This design was run with a modified .lib file in place of the original IHP SG13G2 PDK's. Gate delays, capacitances and power were changed (see the excerpt below), so these are not the results of the original IHP SG13G2. The PDK's .lef, .gds and wire RC files are unchanged.

==> config.mk <==
export PLATFORM = ihp-sg13g2
export DESIGN_NAME = fetch_queue
export DESIGN_NICKNAME = d
export VERILOG_FILES = /design/src/rtl/fetch_pkg.sv /design/src/rtl/fetch_fifo.sv /design/src/rtl/fetch_queue.sv
export SDC_FILE = /design/constraint.sdc
export NUM_CORES = 1
export LEC_CHECK = 0
export BUFFER_PORTS_ARGS = -buffer_cell sg13g2_buf_2
export CAP_MARGIN = 5
export CORE_MARGIN = 20
export CORE_UTILIZATION = 55
export CTS_CLUSTER_DIAMETER = 40
export DETAILED_ROUTE_END_ITERATION = 12
export LIB_FILES = /design/modified/sg13g2_stdcell_typ_1p20V_25C.lib
export PLACE_DENSITY = 0.78
export SLEW_MARGIN = 20
export SYNTH_ARGS = -nofsm -noshare
export SYNTH_HDL_FRONTEND = slang
export SYNTH_HIERARCHICAL = 1
export SYNTH_SLANG_ARGS = --single-unit
==> constraint.sdc <==
create_clock -name clk -period 5.7 [get_ports clk]
set_input_delay 0.57 -clock clk [delete_from_list [all_inputs] [get_ports clk]]
set_output_delay 0.57 -clock clk [all_outputs]
set_load 0.01 [all_outputs]
==> src/rtl/fetch_pkg.sv <==
// Shared types and constants for the instruction fetch front-end.
package fetch_pkg;
  localparam int INSTR_W    = 32;
  localparam int ENTRY_PC_W = 64;

  // Decode inserts this bubble (addi x0,x0,0) whenever out_valid is low.
  localparam logic [INSTR_W-1:0] NOP = 32'h0000_0013;

  typedef enum logic [1:0] {FETCH, WAIT, DRAIN} state_t;

  typedef struct packed {
    logic [ENTRY_PC_W-1:0] pc;
    logic [INSTR_W-1:0]    instr;
  } entry_t;
endpackage

==> src/rtl/fetch_fifo.sv <==
// Small synchronous FIFO holding {pc, instr} pairs; flush empties it in one cycle.
module fetch_fifo
  import fetch_pkg::*;
#(
  parameter int DEPTH = 4,
  parameter int WIDTH = 96
) (
  input  logic                       clk,
  input  logic                       reset,
  input  logic                       push,
  input  logic [WIDTH-1:0]           push_data,
  input  logic                       pop,
  input  logic                       flush,
  output logic [WIDTH-1:0]           pop_data,
  output logic                       full,
  output logic                       empty,
  output logic [$clog2(DEPTH):0]     count
);
  localparam int AW = $clog2(DEPTH);

  logic [WIDTH-1:0] mem [DEPTH];
  logic [AW-1:0]    wr_ptr, rd_ptr;
  logic [AW:0]      cnt_q;
  logic             do_push, do_pop;

  assign full    = (cnt_q == (AW+1)'(DEPTH));
  assign empty   = (cnt_q == '0);
  assign count   = cnt_q;
  assign do_push = push && !full;
  assign do_pop  = pop && !empty;
  assign pop_data = mem[rd_ptr];

  always_ff @(posedge clk) begin
    if (reset || flush) begin
      wr_ptr <= '0;
      rd_ptr <= '0;
      cnt_q  <= '0;
    end else begin
      if (do_push) wr_ptr <= wr_ptr + AW'(1);
      if (do_pop)  rd_ptr <= rd_ptr + AW'(1);
      case ({do_push, do_pop})
        2'b10:   cnt_q <= cnt_q + (AW+1)'(1);
        2'b01:   cnt_q <= cnt_q - (AW+1)'(1);
        default: cnt_q <= cnt_q;
      endcase
    end
  end

  // Storage needs no reset: nothing reads an entry before it is written.
  always_ff @(posedge clk) begin
    if (do_push) mem[wr_ptr] <= push_data;
  end
endmodule

==> src/rtl/fetch_queue.sv <==
// Fetch front-end: owns the fetch PC, issues one request at a time, queues responses.
//   state | meaning
//   FETCH | no request outstanding; request fetch_pc when the queue has room
//   WAIT  | request granted; next response is pushed into the queue
//   DRAIN | request outstanding but made stale by a redirect; response is dropped
module fetch_queue
  import fetch_pkg::*;
#(
  parameter int              DEPTH    = 4,
  parameter int              PC_W     = 64,
  parameter logic [PC_W-1:0] RESET_PC = '0
) (
  input  logic               clk,
  input  logic               reset,
  output logic               mem_req,
  output logic [PC_W-1:0]    mem_addr,
  input  logic               mem_gnt,
  input  logic               mem_rvalid,
  input  logic [INSTR_W-1:0] mem_rdata,
  output logic               out_valid,
  input  logic               out_ready,
  output logic [PC_W-1:0]    out_pc,
  output logic [INSTR_W-1:0] out_instr,
  input  logic               redirect_valid,
  input  logic [PC_W-1:0]    redirect_pc,
  output logic               busy
);
  localparam int AW = $clog2(DEPTH);
  localparam int EW = PC_W + INSTR_W;

  state_t          state_q, state_d;
  logic [PC_W-1:0] fetch_pc_q, fetch_pc_d;
  logic [PC_W-1:0] req_pc_q, req_pc_d;
  logic            push, pop, flush, full, empty;
  logic [AW:0]     count;
  logic [EW-1:0]   head;

  fetch_fifo #(.DEPTH(DEPTH), .WIDTH(EW)) u_fifo (
    .clk       (clk),
    .reset     (reset),
    .push      (push),
    .push_data ({req_pc_q, mem_rdata}),
    .pop       (pop),
    .flush     (flush),
    .pop_data  (head),
    .full      (full),
    .empty     (empty),
    .count     (count)
  );

  always_ff @(posedge clk) begin
    if (reset) begin
      state_q    <= FETCH;
      fetch_pc_q <= RESET_PC;
      req_pc_q   <= '0;
    end else begin
      state_q    <= state_d;
      fetch_pc_q <= fetch_pc_d;
      req_pc_q   <= req_pc_d;
    end
  end

  always_comb begin
    state_d    = state_q;
    fetch_pc_d = fetch_pc_q;
    req_pc_d   = req_pc_q;
    mem_req    = 1'b0;
    push       = 1'b0;
    flush      = 1'b0;
    if (redirect_valid) begin
      // A response landing in the redirect cycle belongs to the old path.
      flush      = 1'b1;
      fetch_pc_d = {redirect_pc[PC_W-1:2], 2'b00};
      if (state_q != FETCH) state_d = mem_rvalid ? FETCH : DRAIN;
    end else begin
      unique case (state_q)
        FETCH: begin
          mem_req = !reset && !full;
          if (mem_req && mem_gnt) begin
            req_pc_d   = fetch_pc_q;
            fetch_pc_d = fetch_pc_q + PC_W'(4);
            state_d    = WAIT;
          end
        end
        WAIT: begin
          if (mem_rvalid) begin
            push    = 1'b1;
            state_d = FETCH;
          end
        end
        DRAIN: begin
          if (mem_rvalid) state_d = FETCH;
        end
        default: state_d = FETCH;
      endcase
    end
  end

  assign mem_addr  = fetch_pc_q;
  assign out_valid = !reset && (count != '0);
  assign pop       = out_valid && out_ready && !redirect_valid;
  assign out_pc    = empty ? '0 : head[EW-1:INSTR_W];
  assign out_instr = empty ? '0 : head[INSTR_W-1:0];
  assign busy      = !reset && (state_q != FETCH);
endmodule

==> ihp-sg13g2_excerpts/config.mk <==
# Some lines of ihp-sg13g2/config.mk
# A value set with ?= is a default, which the design's own settings replace.
export DONT_USE_CELLS += \
sg13g2_lgcp_1 \
sg13g2_sighold \
sg13g2_slgcp_1 \
sg13g2_dfrbp_2
export CORE_MARGIN ?= 17.5
export PLACE_DENSITY ?= 0.65
export MIN_ROUTING_LAYER    ?= Metal2
export MAX_ROUTING_LAYER    ?= Metal5
==> ihp-sg13g2_excerpts/tech.lef <==
# Some lines of ihp-sg13g2/lef/sg13g2_tech.lef
LAYER Metal1
  TYPE ROUTING ;
  DIRECTION HORIZONTAL ;
  PITCH 0.42 ;
  WIDTH 0.16 ;
END Metal1
LAYER Metal2
  TYPE ROUTING ;
  DIRECTION VERTICAL ;
  PITCH 0.48 ;
  WIDTH 0.20 ;
END Metal2
LAYER Metal3
  TYPE ROUTING ;
  DIRECTION HORIZONTAL ;
  PITCH 0.42 ;
  WIDTH 0.20 ;
END Metal3
LAYER Metal4
  TYPE ROUTING ;
  DIRECTION VERTICAL ;
  PITCH 0.48 ;
  WIDTH 0.20 ;
END Metal4
LAYER Metal5
  TYPE ROUTING ;
  DIRECTION HORIZONTAL ;
  PITCH 0.42 ;
  WIDTH 0.20 ;
END Metal5
# Some lines of ihp-sg13g2/lef/sg13g2_stdcell.lef
SITE CoreSite
  CLASS CORE ;
  SIZE 0.48 BY 3.78 ;
END CoreSite
==> ihp-sg13g2_excerpts/setRC.tcl <==
# Some lines of ihp-sg13g2/setRC.tcl
# kohm/um and pF/um, for estimates until the routed wires are extracted.
set_layer_rc -layer Metal2 -resistance 2.53519E-03 -capacitance 1.69121E-04
set_layer_rc -layer Metal3 -resistance 1.54329E-03 -capacitance 1.82832E-04
set_layer_rc -layer Metal4 -resistance 6.31424E-04 -capacitance 1.66454E-04
set_layer_rc -layer Metal5 -resistance 6.84051E-04 -capacitance 8.57431E-05
set_wire_rc -signal -resistance 2.07259E-03 -capacitance 1.73072E-04
set_wire_rc -clock -resistance 2.48603E-03 -capacitance 1.44812E-04
==> ihp-sg13g2_excerpts/modified/cells.lib <==
/* Modified .lib (not the original IHP SG13G2 values) */
/* An excerpt, not the whole library; the values are the modified ones that the flow read. Cells:
   for some kinds of gate, the type with the most instances after synthesis (run 1). It also covers
   part of the worst setup path after layout (run 1). Some of that path's arcs have their delay
   table, with only the index points near the path's slews and loads. Further tables are examples,
   with their first few index points only. Everything else is left out. */
/* /design/modified/sg13g2_stdcell_typ_1p20V_25C.lib (modified) */
library (sg13g2_stdcell_typ_1p20V_25C) {
  delay_model : table_lookup;
  capacitive_load_unit (1,pf);
  leakage_power_unit : "1pW";
  time_unit : "1ns";
  voltage_unit : "1V";
  input_threshold_pct_fall : 50;
  input_threshold_pct_rise : 50;
  nom_voltage : 1.2;
  output_threshold_pct_fall : 50;
  output_threshold_pct_rise : 50;
  slew_lower_threshold_pct_fall : 20;
  slew_lower_threshold_pct_rise : 20;
  slew_upper_threshold_pct_fall : 80;
  slew_upper_threshold_pct_rise : 80;
  power_lut_template (POWER_7x7ds1) {
    variable_1 : input_transition_time;
    variable_2 : total_output_net_capacitance;
  }
  lu_table_template (TIMING_DELAY_7x7ds1) {
    variable_1 : input_net_transition;
    variable_2 : total_output_net_capacitance;
  }
  power_lut_template (passive_POWER_7x1ds1) {
    variable_1 : input_transition_time;
  }
  cell (sg13g2_a21oi_1) {
    area : 9.072;
    cell_leakage_power : 208.348;
    pin (Y) {
      direction : "output";
      function : "!((A1*A2)+B1)";
      timing () {
        related_pin : "A1";
        timing_sense : negative_unate;
        timing_type : combinational;
        cell_rise (TIMING_DELAY_7x7ds1) {
          index_1 ("0.0186, 0.0966");
          index_2 ("0.001, 0.0234, 0.039");
          values ( \
            "0.0956968, 0.364554, 0.548221", \
            "0.148202, 0.43077, 0.615303" \
          );
        }
      }
    }
    pin (A1) {
      direction : "input";
      capacitance : 0.00382768;
    }
    pin (A2) {
      direction : "input";
      capacitance : 0.00387285;
    }
    pin (B1) {
      direction : "input";
      capacitance : 0.00365543;
    }
  }
  cell (sg13g2_and2_1) {
    area : 9.072;
    cell_leakage_power : 293.109;
    pin (X) {
      direction : "output";
      function : "(A*B)";
      timing () {
        related_pin : "A";
        timing_sense : positive_unate;
        timing_type : combinational;
        cell_rise (TIMING_DELAY_7x7ds1) {
          index_1 ("0.0186, 0.0966");
          index_2 ("0.001, 0.0234");
          values ( \
            "0.110054, 0.224236", \
            "0.163489, 0.279287" \
          );
        }
      }
    }
    pin (A) {
      direction : "input";
      capacitance : 0.00348331;
    }
    pin (B) {
      direction : "input";
      capacitance : 0.00347448;
    }
  }
  cell (sg13g2_buf_1) {
    area : 7.2576;
    cell_leakage_power : 229.459;
    pin (X) {
      direction : "output";
      function : "A";
      timing () {
        related_pin : "A";
        timing_sense : positive_unate;
        timing_type : combinational;
        cell_rise (TIMING_DELAY_7x7ds1) {
          index_1 ("0.3294, 0.6408, 1.263, 2.5074");
          index_2 ("0.039, 0.0648");
          values ( \
            "0.411131, 0.530721", \
            "0.487835, 0.607274", \
            "0.598199, 0.716684", \
            "0.757312, 0.877293" \
          );
        }
      }
    }
    pin (A) {
      direction : "input";
      capacitance : 0.00264817;
    }
  }
  cell (sg13g2_buf_2) {
    area : 9.072;
    pin (X) {
      direction : "output";
      function : "A";
      timing () {
        related_pin : "A";
        timing_sense : positive_unate;
        timing_type : combinational;
        cell_fall (TIMING_DELAY_7x7ds1) {
          index_1 ("0.0966, 0.174, 0.3294");
          index_2 ("0.001, 0.0468");
          values ( \
            "0.162539, 0.267449", \
            "0.202374, 0.310465", \
            "0.258573, 0.374609" \
          );
        }
      }
    }
    pin (A) {
      direction : "input";
      capacitance : 0.00306453;
    }
  }
  cell (sg13g2_dfrbpq_1) {
    area : 48.9888;
    cell_leakage_power : 811.72;
    pin (Q) {
      direction : "output";
      function : "IQ";
      timing () {
        related_pin : "CLK";
        timing_sense : non_unate;
        timing_type : rising_edge;
        cell_fall (TIMING_DELAY_7x7ds1) {
          index_1 ("0.0186, 0.0966, 0.174");
          index_2 ("0.001, 0.0234, 0.039, 0.0648");
          values ( \
            "0.300856, 0.40778, 0.475275, 0.586675", \
            "0.374193, 0.481363, 0.549126, 0.660467", \
            "0.423495, 0.530609, 0.598297, 0.709603" \
          );
        }
      }
    }
    pin (CLK) {
      direction : "input";
      capacitance : 0.00382216;
      internal_power () {
        rise_power (passive_POWER_7x1ds1) {
          index_1 ("0.0186, 0.0966");
          values ( \
            "0.00916884, 0.00884821" \
          );
        }
      }
    }
    pin (D) {
      direction : "input";
      capacitance : 0.00195908;
    }
    pin (RESET_B) {
      direction : "input";
      capacitance : 0.00701959;
    }
    ff (IQ,IQN) {
      clear : "RESET_B'";
      clocked_on : "CLK";
      next_state : "D";
    }
  }
  cell (sg13g2_inv_1) {
    area : 5.4432;
    cell_leakage_power : 137.977;
    pin (Y) {
      direction : "output";
      function : "!(A)";
      timing () {
        related_pin : "A";
        timing_sense : negative_unate;
        timing_type : combinational;
        cell_rise (TIMING_DELAY_7x7ds1) {
          index_1 ("0.0186, 0.0966");
          index_2 ("0.001, 0.0234");
          values ( \
            "0.0226212, 0.0933866", \
            "0.0438167, 0.140117" \
          );
        }
      }
    }
    pin (A) {
      direction : "input";
      capacitance : 0.00387106;
    }
  }
  cell (sg13g2_mux2_1) {
    area : 18.144;
    cell_leakage_power : 497.605;
    pin (X) {
      direction : "output";
      function : "(!S*A0)+(S*A1)";
      timing () {
        related_pin : "A0";
        timing_sense : positive_unate;
        timing_type : combinational;
        cell_rise (TIMING_DELAY_7x7ds1) {
          index_1 ("0.0186, 0.0966");
          index_2 ("0.001, 0.0234, 0.039");
          values ( \
            "0.110423, 0.209128, 0.27117", \
            "0.16006, 0.25923, 0.321407" \
          );
        }
      }
      internal_power () {
        related_pin : "S";
        rise_power (POWER_7x7ds1) {
          index_1 ("0.0186, 0.0966, 0.174");
          index_2 ("0.001, 0.0234");
          values ( \
            "0.00471992, 0.00491783", \
            "0.00467242, 0.0048603", \
            "0.0046562, 0.00480726" \
          );
        }
      }
    }
    pin (A0) {
      direction : "input";
      capacitance : 0.00367033;
    }
    pin (A1) {
      direction : "input";
      capacitance : 0.00380769;
    }
    pin (S) {
      direction : "input";
      capacitance : 0.00666641;
    }
  }
  cell (sg13g2_nand2_1) {
    area : 7.2576;
    cell_leakage_power : 156.804;
    pin (Y) {
      direction : "output";
      function : "!(A*B)";
      timing () {
        related_pin : "A";
        timing_sense : negative_unate;
        timing_type : combinational;
        cell_rise (TIMING_DELAY_7x7ds1) {
          index_1 ("0.0186, 0.0966");
          index_2 ("0.001, 0.0234, 0.039");
          values ( \
            "0.0431642, 0.165035, 0.247182", \
            "0.0830406, 0.246075, 0.331153" \
          );
        }
      }
      internal_power () {
        related_pin : "B";
        rise_power (POWER_7x7ds1) {
          index_1 ("0.0186, 0.0966, 0.174");
          index_2 ("0.001, 0.0234, 0.039");
          values ( \
            "0.00147698, 0.00158869, 0.00157", \
            "0.00136147, 0.00148561, 0.00148955", \
            "0.00144956, 0.00143892, 0.00146702" \
          );
        }
      }
    }
    pin (A) {
      direction : "input";
      capacitance : 0.00392486;
    }
    pin (B) {
      direction : "input";
      capacitance : 0.00405024;
    }
  }
  cell (sg13g2_nor2b_1) {
    area : 9.072;
    cell_leakage_power : 153.704;
    pin (Y) {
      direction : "output";
      function : "!(A+!B_N)";
      timing () {
        related_pin : "A";
        timing_sense : negative_unate;
        timing_type : combinational;
        cell_fall (TIMING_DELAY_7x7ds1) {
          index_1 ("0.174, 0.3294, 0.6408");
          index_2 ("0.001, 0.0234, 0.039");
          values ( \
            "0.0877149, 0.248182, 0.319059", \
            "0.110702, 0.330934, 0.422285", \
            "0.140423, 0.452027, 0.576485" \
          );
        }
      }
    }
    pin (A) {
      direction : "input";
      capacitance : 0.00429752;
    }
    pin (B_N) {
      direction : "input";
      capacitance : 0.00333092;
    }
  }
  cell (sg13g2_o21ai_1) {
    area : 9.072;
    cell_leakage_power : 210.222;
    pin (Y) {
      direction : "output";
      function : "!((A1+A2)*B1)";
      timing () {
        related_pin : "A1";
        timing_sense : negative_unate;
        timing_type : combinational;
        cell_rise (TIMING_DELAY_7x7ds1) {
          index_1 ("0.0186, 0.0966, 0.174");
          index_2 ("0.001, 0.0234");
          values ( \
            "0.0835519, 0.279534", \
            "0.119185, 0.32004", \
            "0.142355, 0.354706" \
          );
        }
      }
    }
    pin (A1) {
      direction : "input";
      capacitance : 0.0034727;
    }
    pin (A2) {
      direction : "input";
      capacitance : 0.00344082;
    }
    pin (B1) {
      direction : "input";
      capacitance : 0.00330592;
    }
  }
  cell (sg13g2_or2_1) {
    area : 9.072;
    cell_leakage_power : 162.002;
    pin (X) {
      direction : "output";
      function : "(A+B)";
      timing () {
        related_pin : "A";
        timing_sense : positive_unate;
        timing_type : combinational;
        cell_rise (TIMING_DELAY_7x7ds1) {
          index_1 ("0.0186, 0.0966, 0.174");
          index_2 ("0.001, 0.0234");
          values ( \
            "0.0873684, 0.189629", \
            "0.144972, 0.248043", \
            "0.18212, 0.286539" \
          );
        }
      }
    }
    pin (A) {
      direction : "input";
      capacitance : 0.00301187;
    }
    pin (B) {
      direction : "input";
      capacitance : 0.00280249;
    }
  }
  cell (sg13g2_tiehi) {
    area : 7.2576;
    cell_leakage_power : 139.359;
    pin (L_HI) {
      direction : "output";
      function : "1";
    }
  }
  cell (sg13g2_xnor2_1) {
    area : 14.5152;
    cell_leakage_power : 366.162;
    pin (Y) {
      direction : "output";
      function : "!(A^B)";
      timing () {
        related_pin : "A";
        timing_sense : non_unate;
        timing_type : combinational;
        cell_rise (TIMING_DELAY_7x7ds1) {
          index_1 ("0.0186, 0.0966");
          index_2 ("0.001, 0.0234, 0.039");
          values ( \
            "0.097369, 0.333683, 0.494661", \
            "0.146669, 0.391264, 0.552893" \
          );
        }
      }
    }
    pin (A) {
      direction : "input";
      capacitance : 0.00764563;
    }
    pin (B) {
      direction : "input";
      capacitance : 0.0069201;
    }
  }
}
The following results are with the modified .lib, not the original.
# Use of the excerpt's cells after synthesis (run 1)
synth_cell_usage:
  columns: ["lib_cell", "count", "total_area_um2"]
  rows:
  - ["dfrbpq_1", 519, 25425.2]
  - ["mux2_1", 384, 6967.3]
  - ["nand2_1", 167, 1212.0]
  - ["a21oi_1", 116, 1052.4]
  - ["nor2b_1", 98, 889.1]
  - ["buf_1", 84, 609.6]
  - ["xnor2_1", 57, 827.4]
  - ["o21ai_1", 53, 480.8]
  - ["inv_1", 32, 174.2]
  - ["buf_2", 18, 163.3]
  - ["and2_1", 17, 154.2]
  - ["or2_1", 7, 63.5]
  - ["tiehi", 2, 14.5]
  - ["types not in the excerpt (20)", 293, 6464.6]
  - ["all cells", 1847, 44498.1]

# Cell delays on the worst setup path of the routed design (run 1)
# With extracted wires. A load is pins plus wire; the timer also models wire resistance, so a delay can differ from the table's value at that load.
layout_launch:
  path_type: "register to output"
  launch_clock_arrival_ns: 0.6550
layout_arcs:
  columns: ["lib_cell", "pins", "edge_in_out", "wire_delay_in_ns", "input_slew_ns", "fanout", "output_load_pF", "arc_delay_ns"]
  rows:
  - ["dfrbpq_1", "CLK->Q", "rise->fall", 0.0000, 0.0451, 7, 0.0300, 0.4613]
  - ["buf_1", "A->X", "fall->fall", 0.0001, 0.1900, 6, 0.0307, 0.3056]
  - ["nor3_1", "B->Y", "fall->rise", 0.0002, 0.1707, 6, 0.0675, 1.1438]
  - ["buf_1", "A->X", "rise->rise", 0.0020, 1.3717, 8, 0.0626, 0.7199]
  - ["buf_1", "A->X", "rise->rise", 0.0007, 0.4401, 8, 0.0470, 0.4748]
  - ["nor2b_1", "A->Y", "rise->fall", 0.0010, 0.3296, 1, 0.0138, 0.2368]
  - ["buf_2", "A->X", "fall->fall", 0.0003, 0.1786, 1, 0.0131, 0.2326]
layout_capture:
  t_arrival_ns: 4.2342
  required_ns: 5.1300
  path_slack_ns: 0.8958

The following results are with the modified .lib, not the original.
==> results of run 1 <==
==> worst max-delay path, cell delays in order (launching register included) <==
cell	delay [ns]
dfrbpq_1	0.46
buf_1	0.31
nor3_1	1.14
buf_1	0.72
buf_1	0.47
nor2b_1	0.24
buf_2	0.23
==> power by group through the flow <==
stage | clock network (W) | registers, W | logic, W
floorplan | 0 | 0.00430 | 0.000191
global placement | 0 | 0.00431 | 0.000275
detailed placement | 0 | 0.00432 | 0.000281
CTS | 0.00397 | 0.00426 | 0.000284
global route | 0.00413 | 0.00427 | 0.000323
finish | 0.00395 | 0.00426 | 0.000290
==> registers in the layout (all words and copies together), names as in the netlist, named ones only <==
name           cells
u_fifo/count       3
u_fifo/wr_ptr      2
mem_addr          62
state_q            2
u_fifo/mem       384
u_fifo/rd_ptr      2
req_pc_q          62
==> layer usage <==
metal   share of wire  vias to the layer above
Metal1              -                     8573
Metal2           0.55                     7656
Metal3           0.43                      243
Metal4          0.019                        0
Metal5              0                        -
==> stage by stage <==
step | instance area (um2) | total power, W | setup slack (ns)
final | 57400 | 0.00850 | 0.896
after global routing | 57400 | 0.00872 | 0.387
after CTS | 57300 | 0.00852 | 0.429
after detailed placement | 50100 | 0.00460 | 0.679
after global placement | 50100 | 0.00459 | 0.680
after floorplan | 48300 | 0.00449 | 2.15
==> worst min path at each step <==
stage / to / slack (ns) / depth (start not counted)
after floorplan: u_fifo/mem[1][0]$_DFFE_PP_ / 0.57 / 1
after global placement: u_fifo/mem[0][77]$_DFFE_PP_ / 0.59 / 1
after detailed placement: u_fifo/mem[2][2]$_DFFE_PP_ / 0.59 / 1
after CTS: state_q[1]$_SDFFE_PP0P_ / 0.20 / 2
after global routing: state_q[1]$_SDFFE_PP0P_ / 0.21 / 2
final: state_q[1]$_SDFFE_PP0P_ / 0.26 / 2
==> cells in the final DEF, fill, tap and decap left out, types with 6 or more instances in the layout <==
cell      Yosys  final
mux2_1      384    384
dfrbpq_1    519    519
nor3_1       29     29
and2_1       17     17
buf_8        19     20
nor4_1       23     23
nand3_1      18     18
nand4_1      17     17
a21oi_1     116    116
and3_1        9      9
nand2_1     167    167
buf_16       15    139
o21ai_1      53     53
inv_4         0     18
nor2_1       34     34
or2_1         7      7
inv_1        32     47
xnor2_1      57     57
mux4_1       96     96
buf_1        84    183
tiehi         2    519
nor2b_1      98     98
xor2_1        6      6
buf_2        18    274
inv_2         0     21
tielo         1     10
==> final cells by class <==
class | count | area (um2) | share of cell area
inverters | 32 | 174 | 0.00304
clock buffers | 159 | 6780 | 0.118
clock inverters | 54 | 430 | 0.00750
multi-input cells | 1149 | 16900 | 0.294
tie cells | 529 | 3840 | 0.0669
repair buffers | 460 | 3860 | 0.0672
flip-flops and latches | 519 | 25400 | 0.443
==> cell families (layout without fill, tap and decap cells) <==
group / count (synthesis) / after routing / synth area share
muxes: 480 / 480 / 0.239
AOI/OAI and AO/OA: 173 / 173 / 0.0355
xor gates and xnor gates: 63 / 63 / 0.0206
buffers and inverters: 176 / 705 / 0.0493
DFF: 519 / 519 / 0.571
and+or+nand+nor: 433 / 433 / 0.0840
other: 3 / 529 / 0.000489
==> results.toml, run 1 <==
[yosys]
ys_warn_count = 4
syn_inst = 1847
synth.area.top_cells = "dfrbpq_1 (57%), mux2_1 (16%), mux4_1 (8.2%)"
synth_cell_types = 33
ys_ff_latch = 519
synth_common_cells = "dfrbpq_1 (519), mux2_1 (384), nand2_1 (167), a21oi_1 (116), nor2b_1 (98)"
netlist_area_um2 = 44500
synth_flop_cell = "dfrbpq_1"
ys_seq_area_frac = 0.571
avgSynthCellArea_um2 = 24.1
synth_top_area_frac = 0.571
yosysMostFrequentCell = "dfrbpq_1"
yosys.area.top_type = "dfrbpq_1"

[sta]
min_period_ns = 4.80
report.final.slew_viol_count = 0
fmax_mhz = 208
skew_ns = 0.0119
drv_fanout = 1
min_period_over_period = 0.843
rsz0062_at_grt = "no"
setup_viol = 0
max_slew.worst_pin.slew_ns = 1.37
hold_ws_ns = 0.262
setup_tns_ns = 0
slew_headroom = 0.453
final_hold_viol_count = 0

[global_routing]
overflow = 0
gr-usage-metal3 = 0.165
grt_usage = 0.106
grt_pass1_wl_mm = 132
metal2_usage = 0.269
gr-max-usage-layer = "Metal2"
grtUsagemetal4 = 0.00189
antenna_found_initial = 0
grt_max_degree = 17
grt_pass1_vias = 17600

[status]
status = "complete, but fails checks"
violations = "max-fanout violations"

[worst_setup_path]
worstSetupEndpointType = "output pin"
r2r_setup_slack_ns = 1.01
worst-path-max-fanout = 8
setup.worst_path.start = "u_fifo/count[1]$_SDFFE_PP0P_"
reg2reg_to = "mem_addr[38]$_SDFFE_PP0P_"
crit_type = "reg2out"
cp-start-kind = "flop"
r2r_start = "u_fifo/count[0]$_SDFFE_PP0P_"
rr_worst_depth = 9
cp.arrival_ns = 4.23
cp.required_ns = 5.13
endpoint = "out_pc[45]"

[floorplan]
n_tap_cell = 0
die_w_um = 324
fp.dieH_um = 324
die_area_um2 = 105000
start_util = 0.560
num_rows = 74
core_area_um2 = 79500
io_pins = 265

[cts]
cts_resized = 0
clkSlewWorstSetupHoldPaths_ns = 0.05
root_buffer = "buf_16"
clockBufferDepth = 3
clock_latency_ns = 0.66
cts_setup_buffers = 0
holdBufCountCts = 0
clock-sinks = 519
numCtsBuffers = 122
htreeDepth = 4
cts_tree = "built"

[pwr]
p_comb_frac = 0.034
p_clk_frac = 0.465
internal_power_w = 0.00647
power_density_nw_per_um2 = 148
seq_power_share = 0.501
p_leak_nw = 4060
switching_power_w = 0.00203
ir_drop_mv = 3.51
switching_share = 0.238

[place]
gp_congestion = 0.567
hpwl_mm = 65.9
io_buffers = 260
dp.cells = 2688

[layout]
utilization = 0.722
drive_gt1_frac = 0.165
fin_cells = 2902
nets = 2915
n_fill_cell = 3172
antennaDiodeCount = 0
area_growth_pct = 28.9

[detailed_routing]
dr_wl_metal3_mm = 37.3
remaining_drc_errors = 0
wl_metal2_mm = 48.0
dr_total_vias = 16500
dr.pass1.iters = 5
drt_iter0_markers = 794
via_per_inst = 5.68
ant_nets = 0
wl_per_cell_um = 29.9
wl_metal4_mm = 1.62
totalWireLength_mm = 86.9

[hold_path]
min-delay-start = "mem_rvalid"
hold_class = "in2reg"

[job]
drv_cap = 0
(Power assumes the default switching activity.)
==> inputs of run 2 (changes only) <==
CORE_UTILIZATION = 53   (was 55)
clock period = 4.1 ns   (was 5.7 ns; I/O delays follow)
The following results are with the modified .lib, not the original.
==> run 2 against run 1 <==
Net effect: clock power up 36%; critical endpoint is now mem_addr[41]$_SDFFE_PP0P_; highest routed layer is now Metal5; critical path type is now reg2reg; first-iteration DRC count decreased by 2.4%; the run still ends with max-fanout violations unresolved; die area rose by 3.3%; critical path depth up 2; clock skew up 0.0041 ns; register-to-register slack worse by 0.73 ns.
==> results.toml, run 2 (synthesized netlist as in run 1, its figures left out) <==
[status]
status = "complete, but fails checks"
violations = "max-fanout violations"

[global_routing]
grt_usage = 0.106
overflow = 0
grt_pass1_vias = 17900
grt_max_degree = 17
grt_pass1_wl_mm = 135
antenna_found_initial = 0

[sta]
min_period_ns = 3.82
slew_headroom = 0.695
hold_ws_ns = 0.0984
drv_fanout = 1
skew_ns = 0.0160
setup_viol = 0
fmax_mhz = 262
min_period_over_period = 0.931
rsz0062_at_grt = "yes"
final_hold_viol_count = 0
report.final.slew_viol_count = 0
max_slew.worst_pin.slew_ns = 0.765

[detailed_routing]
dr_total_vias = 16700
ant_nets = 0
remaining_drc_errors = 0
drt_iter0_markers = 775
via_per_inst = 5.68
wl_per_cell_um = 30.4
totalWireLength_mm = 89.2
dr.pass1.iters = 4

[worst_setup_path]
crit_type = "reg2reg"
cp.required_ns = 4.43
slowest_stage = "dfrbpq_1"
rr_worst_depth = 8
cp.arrival_ns = 4.15
cp-start-kind = "flop"
worst-path-max-fanout = 7
cp_cell_sequence = "nand4_1 -> nor4_2 -> buf_2 -> nand3_1 -> buf_1 -> nor4_1 -> xnor2_1 -> a21oi_1"
critPathMaxStageDelay_ns = 0.49
worstSetupEndpointType = "flop"

[place]
io_buffers = 260
hpwl_mm = 67.8
gp_congestion = 0.547
dpl_cell_area_um2 = 50600

[floorplan]
io_pins = 265
start_util = 0.542
die_w_um = 330
core_area_um2 = 82100
num_rows = 75
fp.dieH_um = 330
n_tap_cell = 0
die_area_um2 = 109000

[pwr]
switching_power_w = 0.00280
p_clk_frac = 0.459
ir_drop_mv = 5.80
p_leak_nw = 4410
internal_power_w = 0.00891
p_comb_frac = 0.036
seq_power_share = 0.505
power_density_nw_per_um2 = 203
switching_share = 0.239

[cts]
root_buffer = "buf_16"
clkSlewWorstSetupHoldPaths_ns = 0.05
numCtsBuffers = 120
cts_tree = "built"
clockBufferDepth = 3
htreeDepth = 4
clock_latency_ns = 0.68
clock-sinks = 519

[layout]
drive_gt1_frac = 0.179
largest_reg_flops = 384
top_register = "u_fifo/mem"
regArea_um2 = 25400
final_cell_area_um2 = 57700
layout_common_cells = "dfrbpq_1 (519), tiehi (519), mux2_1 (384)"
multi_input_area_um2 = 16900
n_fill_cell = 3316
area_growth_pct = 29.7
antennaDiodeCount = 0
utilization = 0.703
nets = 2945

[hold_path]
holdPathStages = 2
hold_class = "in2reg"

[job]
drv_cap = 0
run 2: cell types whose count changed in the layout (fill, tap and decap cells not counted), sizes merged:
cell,change
dlygate4sd3,+1
inv,+7
buf,+22
run 2: worst paths after layout:
kind | to | slack [ns] | startpoint
min reg2reg | u_fifo/mem[0][22]$_DFFE_PP_ | 0.61 | u_fifo/mem[0][22]$_DFFE_PP_
max reg2reg | mem_addr[41]$_SDFFE_PP0P_ | 0.28 | mem_addr[7]$_SDFFE_PP0P_
min | u_fifo/mem[2][8]$_DFFE_PP_ | 0.1 | mem_rdata[8]
max | mem_addr[41]$_SDFFE_PP0P_ | 0.28 | mem_addr[7]$_SDFFE_PP0P_
run 2: worst max-delay path: cells and delay by family, from the launching register on:
| family | cells | cell delay [ns] |
|---|---|---|
| buffers and inverters | 2 | 0.84 |
| xor gates and xnor gates | 1 | 0.31 |
| DFF | 1 | 0.49 |
| AOI/OAI and AO/OA | 1 | 0.26 |
| and+or+nand+nor | 4 | 1.58 |
run 2: repair_timing:
item | 4_1_cts | 5_1_grt
pin swaps | 0 | 1
setup endpoints to repair | 41 | 47
setup buffers | 0 | 2
gates resized for setup | 1 | 5
hold buffers | 1 | 0
endpoints found under the hold margin | 1 | 0
run 2: metrics by stage:
stage	power [W]	worst slack [ns]	setup TNS [ns]	cells
2_1_floorplan	0.00624	0.554	0	2373
3_3_place_gp	0.00639	0.129	0	2718
3_5_place_dp	0.00640	0.0841	0	2718
4_1_cts	0.0117	0.0521	0	2930
5_1_grt	0.0120	-0.0437	-0.0437	2932
6_report	0.0117	0.283	0	2932
run 2: layer usage:
layer / GRT usage / up-vias / routed length, um
Metal1: - / 8649 / -
Metal2: 0.271 / 7681 / 49200
Metal3: 0.163 / 318 / 38000
Metal4: 0.00192 / 2 / 2010
Metal5: 0 / - / 5
run 2: power by group through the flow:
stage | combinational (W) | clock, W | sequential (W)
2_1_floorplan | 0.000265 | 0 | 0.00598
3_5_place_dp | 0.000405 | 0 | 0.00600
4_1_cts | 0.000412 | 0.00540 | 0.00592
6_report | 0.000421 | 0.00537 | 0.00592
5_1_grt | 0.000467 | 0.00562 | 0.00593
3_3_place_gp | 0.000397 | 0 | 0.00599
run 2: layout make-up:
type | instances | area share
inverter | 32 | 0.00302
timing repair buffer | 492 | 0.0757
sequential | 519 | 0.441
tie | 529 | 0.0665
clock buffer | 150 | 0.114
clock inverter | 61 | 0.00777
multi-input combinational | 1149 | 0.292
==> inputs of run 3 (changes only) <==
CORE_ASPECT_RATIO = 1.4   (was unset)
CORE_UTILIZATION = 40   (was 53)
PLACE_DENSITY = unset   (was 0.78)
The following results are with the modified .lib, not the original.
==> run 3 against run 2 <==
Net effect: the flow still finishes with violations (max-fanout violations); global-route usage decreased by 2.4 points; fmax grew 0.75%; die area up 29%; critical endpoint is now mem_addr[23]$_SDFFE_PP0P_; worst setup slack improved by 0.028 ns; critical path depth is 2 higher; register-to-register slack improved by 0.03 ns; utilization fell by 18 points; highest routed layer unchanged; via count fell by 1.8%; largest power group unchanged; first-iteration DRC count is 15% lower.
==> results.toml, run 3 (synthesized netlist as in run 1, its figures left out) <==
[sta]
rsz0062_at_grt = "no"
min_period_ns = 3.79
skew_ns = 0.0150
hold_ws_ns = 0.109
fmax_mhz = 264
max_slew.worst_pin.slew_ns = 0.908
final_hold_viol_count = 0
report.final.slew_viol_count = 0
layout_setup_ws_ns = 0.311
setup_viol = 0
setup_tns_ns = 0
slew_headroom = 0.638
drv_fanout = 1
min_period_over_period = 0.924

[global_routing]
grt_usage = 0.0828
grt_max_degree = 17
antenna_found_initial = 0
grt_pass1_wl_mm = 134
overflow = 0
grt_pass1_vias = 18000

[cts]
numCtsBuffers = 111
clockBufferDepth = 3
htreeDepth = 4
cts_tree = "built"
clock_latency_ns = 0.66
root_buffer = "buf_16"
clock-sinks = 519
clkSlewWorstSetupHoldPaths_ns = 0.04

[pwr]
power_density_nw_per_um2 = 197
p_comb_frac = 0.037
switching_share = 0.237
internal_power_w = 0.00857
ir_drop_mv = 4.41
switching_power_w = 0.00266
p_leak_nw = 8490
seq_power_share = 0.526
p_clk_frac = 0.437

[layout]
n_fill_cell = 5760
area_growth_pct = 28.1
fin_cells = 2923
nets = 2954
regArea_um2 = 25400
multi_input_area_um2 = 16900
final_common_cell = "tiehi"
layout_common_cells = "tiehi (519), dfrbpq_1 (518), mux2_1 (384)"
drive_gt1_frac = 0.172
largest_reg_flops = 384
utilization = 0.521
antennaDiodeCount = 0
top_register = "u_fifo/mem"

[floorplan]
core_area_um2 = 110000
start_util = 0.406
fp.dieH_um = 435
die_w_um = 322
n_tap_cell = 0
die_area_um2 = 140000
io_pins = 265
num_rows = 103

[hold_path]
hold_class = "in2reg"

[detailed_routing]
dr.pass1.iters = 5
wl_per_cell_um = 30.6
ant_nets = 0
remaining_drc_errors = 0
totalWireLength_mm = 89.5
via_per_inst = 5.59
drt_iter0_markers = 657
dr_total_vias = 16400

[worst_setup_path]
crit_top_cell = "buf_1"
cp_cell_sequence = "nand2b_2 -> nor2_1 -> nand2b_1 -> nor4_2 -> buf_1 -> buf_1 -> nand4_1 -> xnor2_1 -> nand2_1 -> a21oi_1"
cp-start-kind = "flop"
worstSetupEndpointType = "flop"
worst-path-max-fanout = 8
cp.arrival_ns = 4.11
crit_type = "reg2reg"
slowest_stage = "nand2b_1"
cp.required_ns = 4.42
critPathMaxStageDelay_ns = 0.46

[job]
drv_cap = 0

[status]
violations = "max-fanout violations"
status = "complete, but fails checks"

[place]
hpwl_mm = 69.3
dp.cells = 2734
gp_congestion = 0.595
io_buffers = 260
dp_slack_ns = 0.0391
[run 3: path summary, 6_finish.rpt]
kind                                 from                          to  slack [ns]  cells past startpoint
max reg2reg  u_fifo/count[0]$_SDFFE_PP0P_   mem_addr[23]$_SDFFE_PP0P_        0.31                     10
min                       redirect_pc[47]   mem_addr[47]$_SDFFE_PP0P_        0.11                      3
min reg2reg    u_fifo/mem[2][8]$_DFFE_PP_  u_fifo/mem[2][8]$_DFFE_PP_        0.61                      1
max          u_fifo/count[0]$_SDFFE_PP0P_   mem_addr[23]$_SDFFE_PP0P_        0.31                     10
[run 3: what timing repair did]
action                                 CTS  global route
endpoints found under the hold margin    1             0
setup buffers                            0             4
resized for setup                        0             5
setup endpoints to repair                0            68
hold buffers                             1             0
[run 3: metal layers]
metal / wire length [um] / vias up / track usage
Metal1: - / 8655 / -
Metal2: 45900 / 7500 / 0.192
Metal3: 42600 / 190 / 0.143
Metal4: 1020 / 9 / 0.000905
Metal5: 56 / - / 0
[run 3: critical path: cells and delay by family (launching register included)]
| kind | cells | cell delay, ns |
|---|---|---|
| buffers and inverters | 2 | 0.73 |
| DFF | 1 | 0.37 |
| AOI/OAI and AO/OA | 1 | 0.23 |
| and+or+nand+nor | 6 | 1.87 |
| xor gates and xnor gates | 1 | 0.26 |
[run 3: area by class of cell]
type / instances / area share
timing repair buffer: 510 / 0.0789
clock buffer: 134 / 0.102
clock inverter: 50 / 0.00687
inverter: 32 / 0.00305
multi-input combinational: 1149 / 0.296
sequential: 519 / 0.446
tie: 529 / 0.0673
[run 3: metrics by stage]
step           power, W  instance area (um2)
2_1_floorplan   0.00624                48300
3_3_place_gp    0.00639                50700
3_5_place_dp    0.00640                50700
4_1_cts          0.0113                57000
5_1_grt          0.0116                57000
6_report         0.0112                57000
[run 3: power groups by stage]
| stage | clock, W | combinational [W] | sequential, W |
|---|---|---|---|
| 2_1_floorplan | 0 | 0.000265 | 0.00598 |
| 3_3_place_gp | 0 | 0.000399 | 0.00599 |
| 3_5_place_dp | 0 | 0.000404 | 0.00600 |
| 4_1_cts | 0.00496 | 0.000408 | 0.00592 |
| 5_1_grt | 0.00517 | 0.000463 | 0.00593 |
| 6_report | 0.00491 | 0.000413 | 0.00592 |
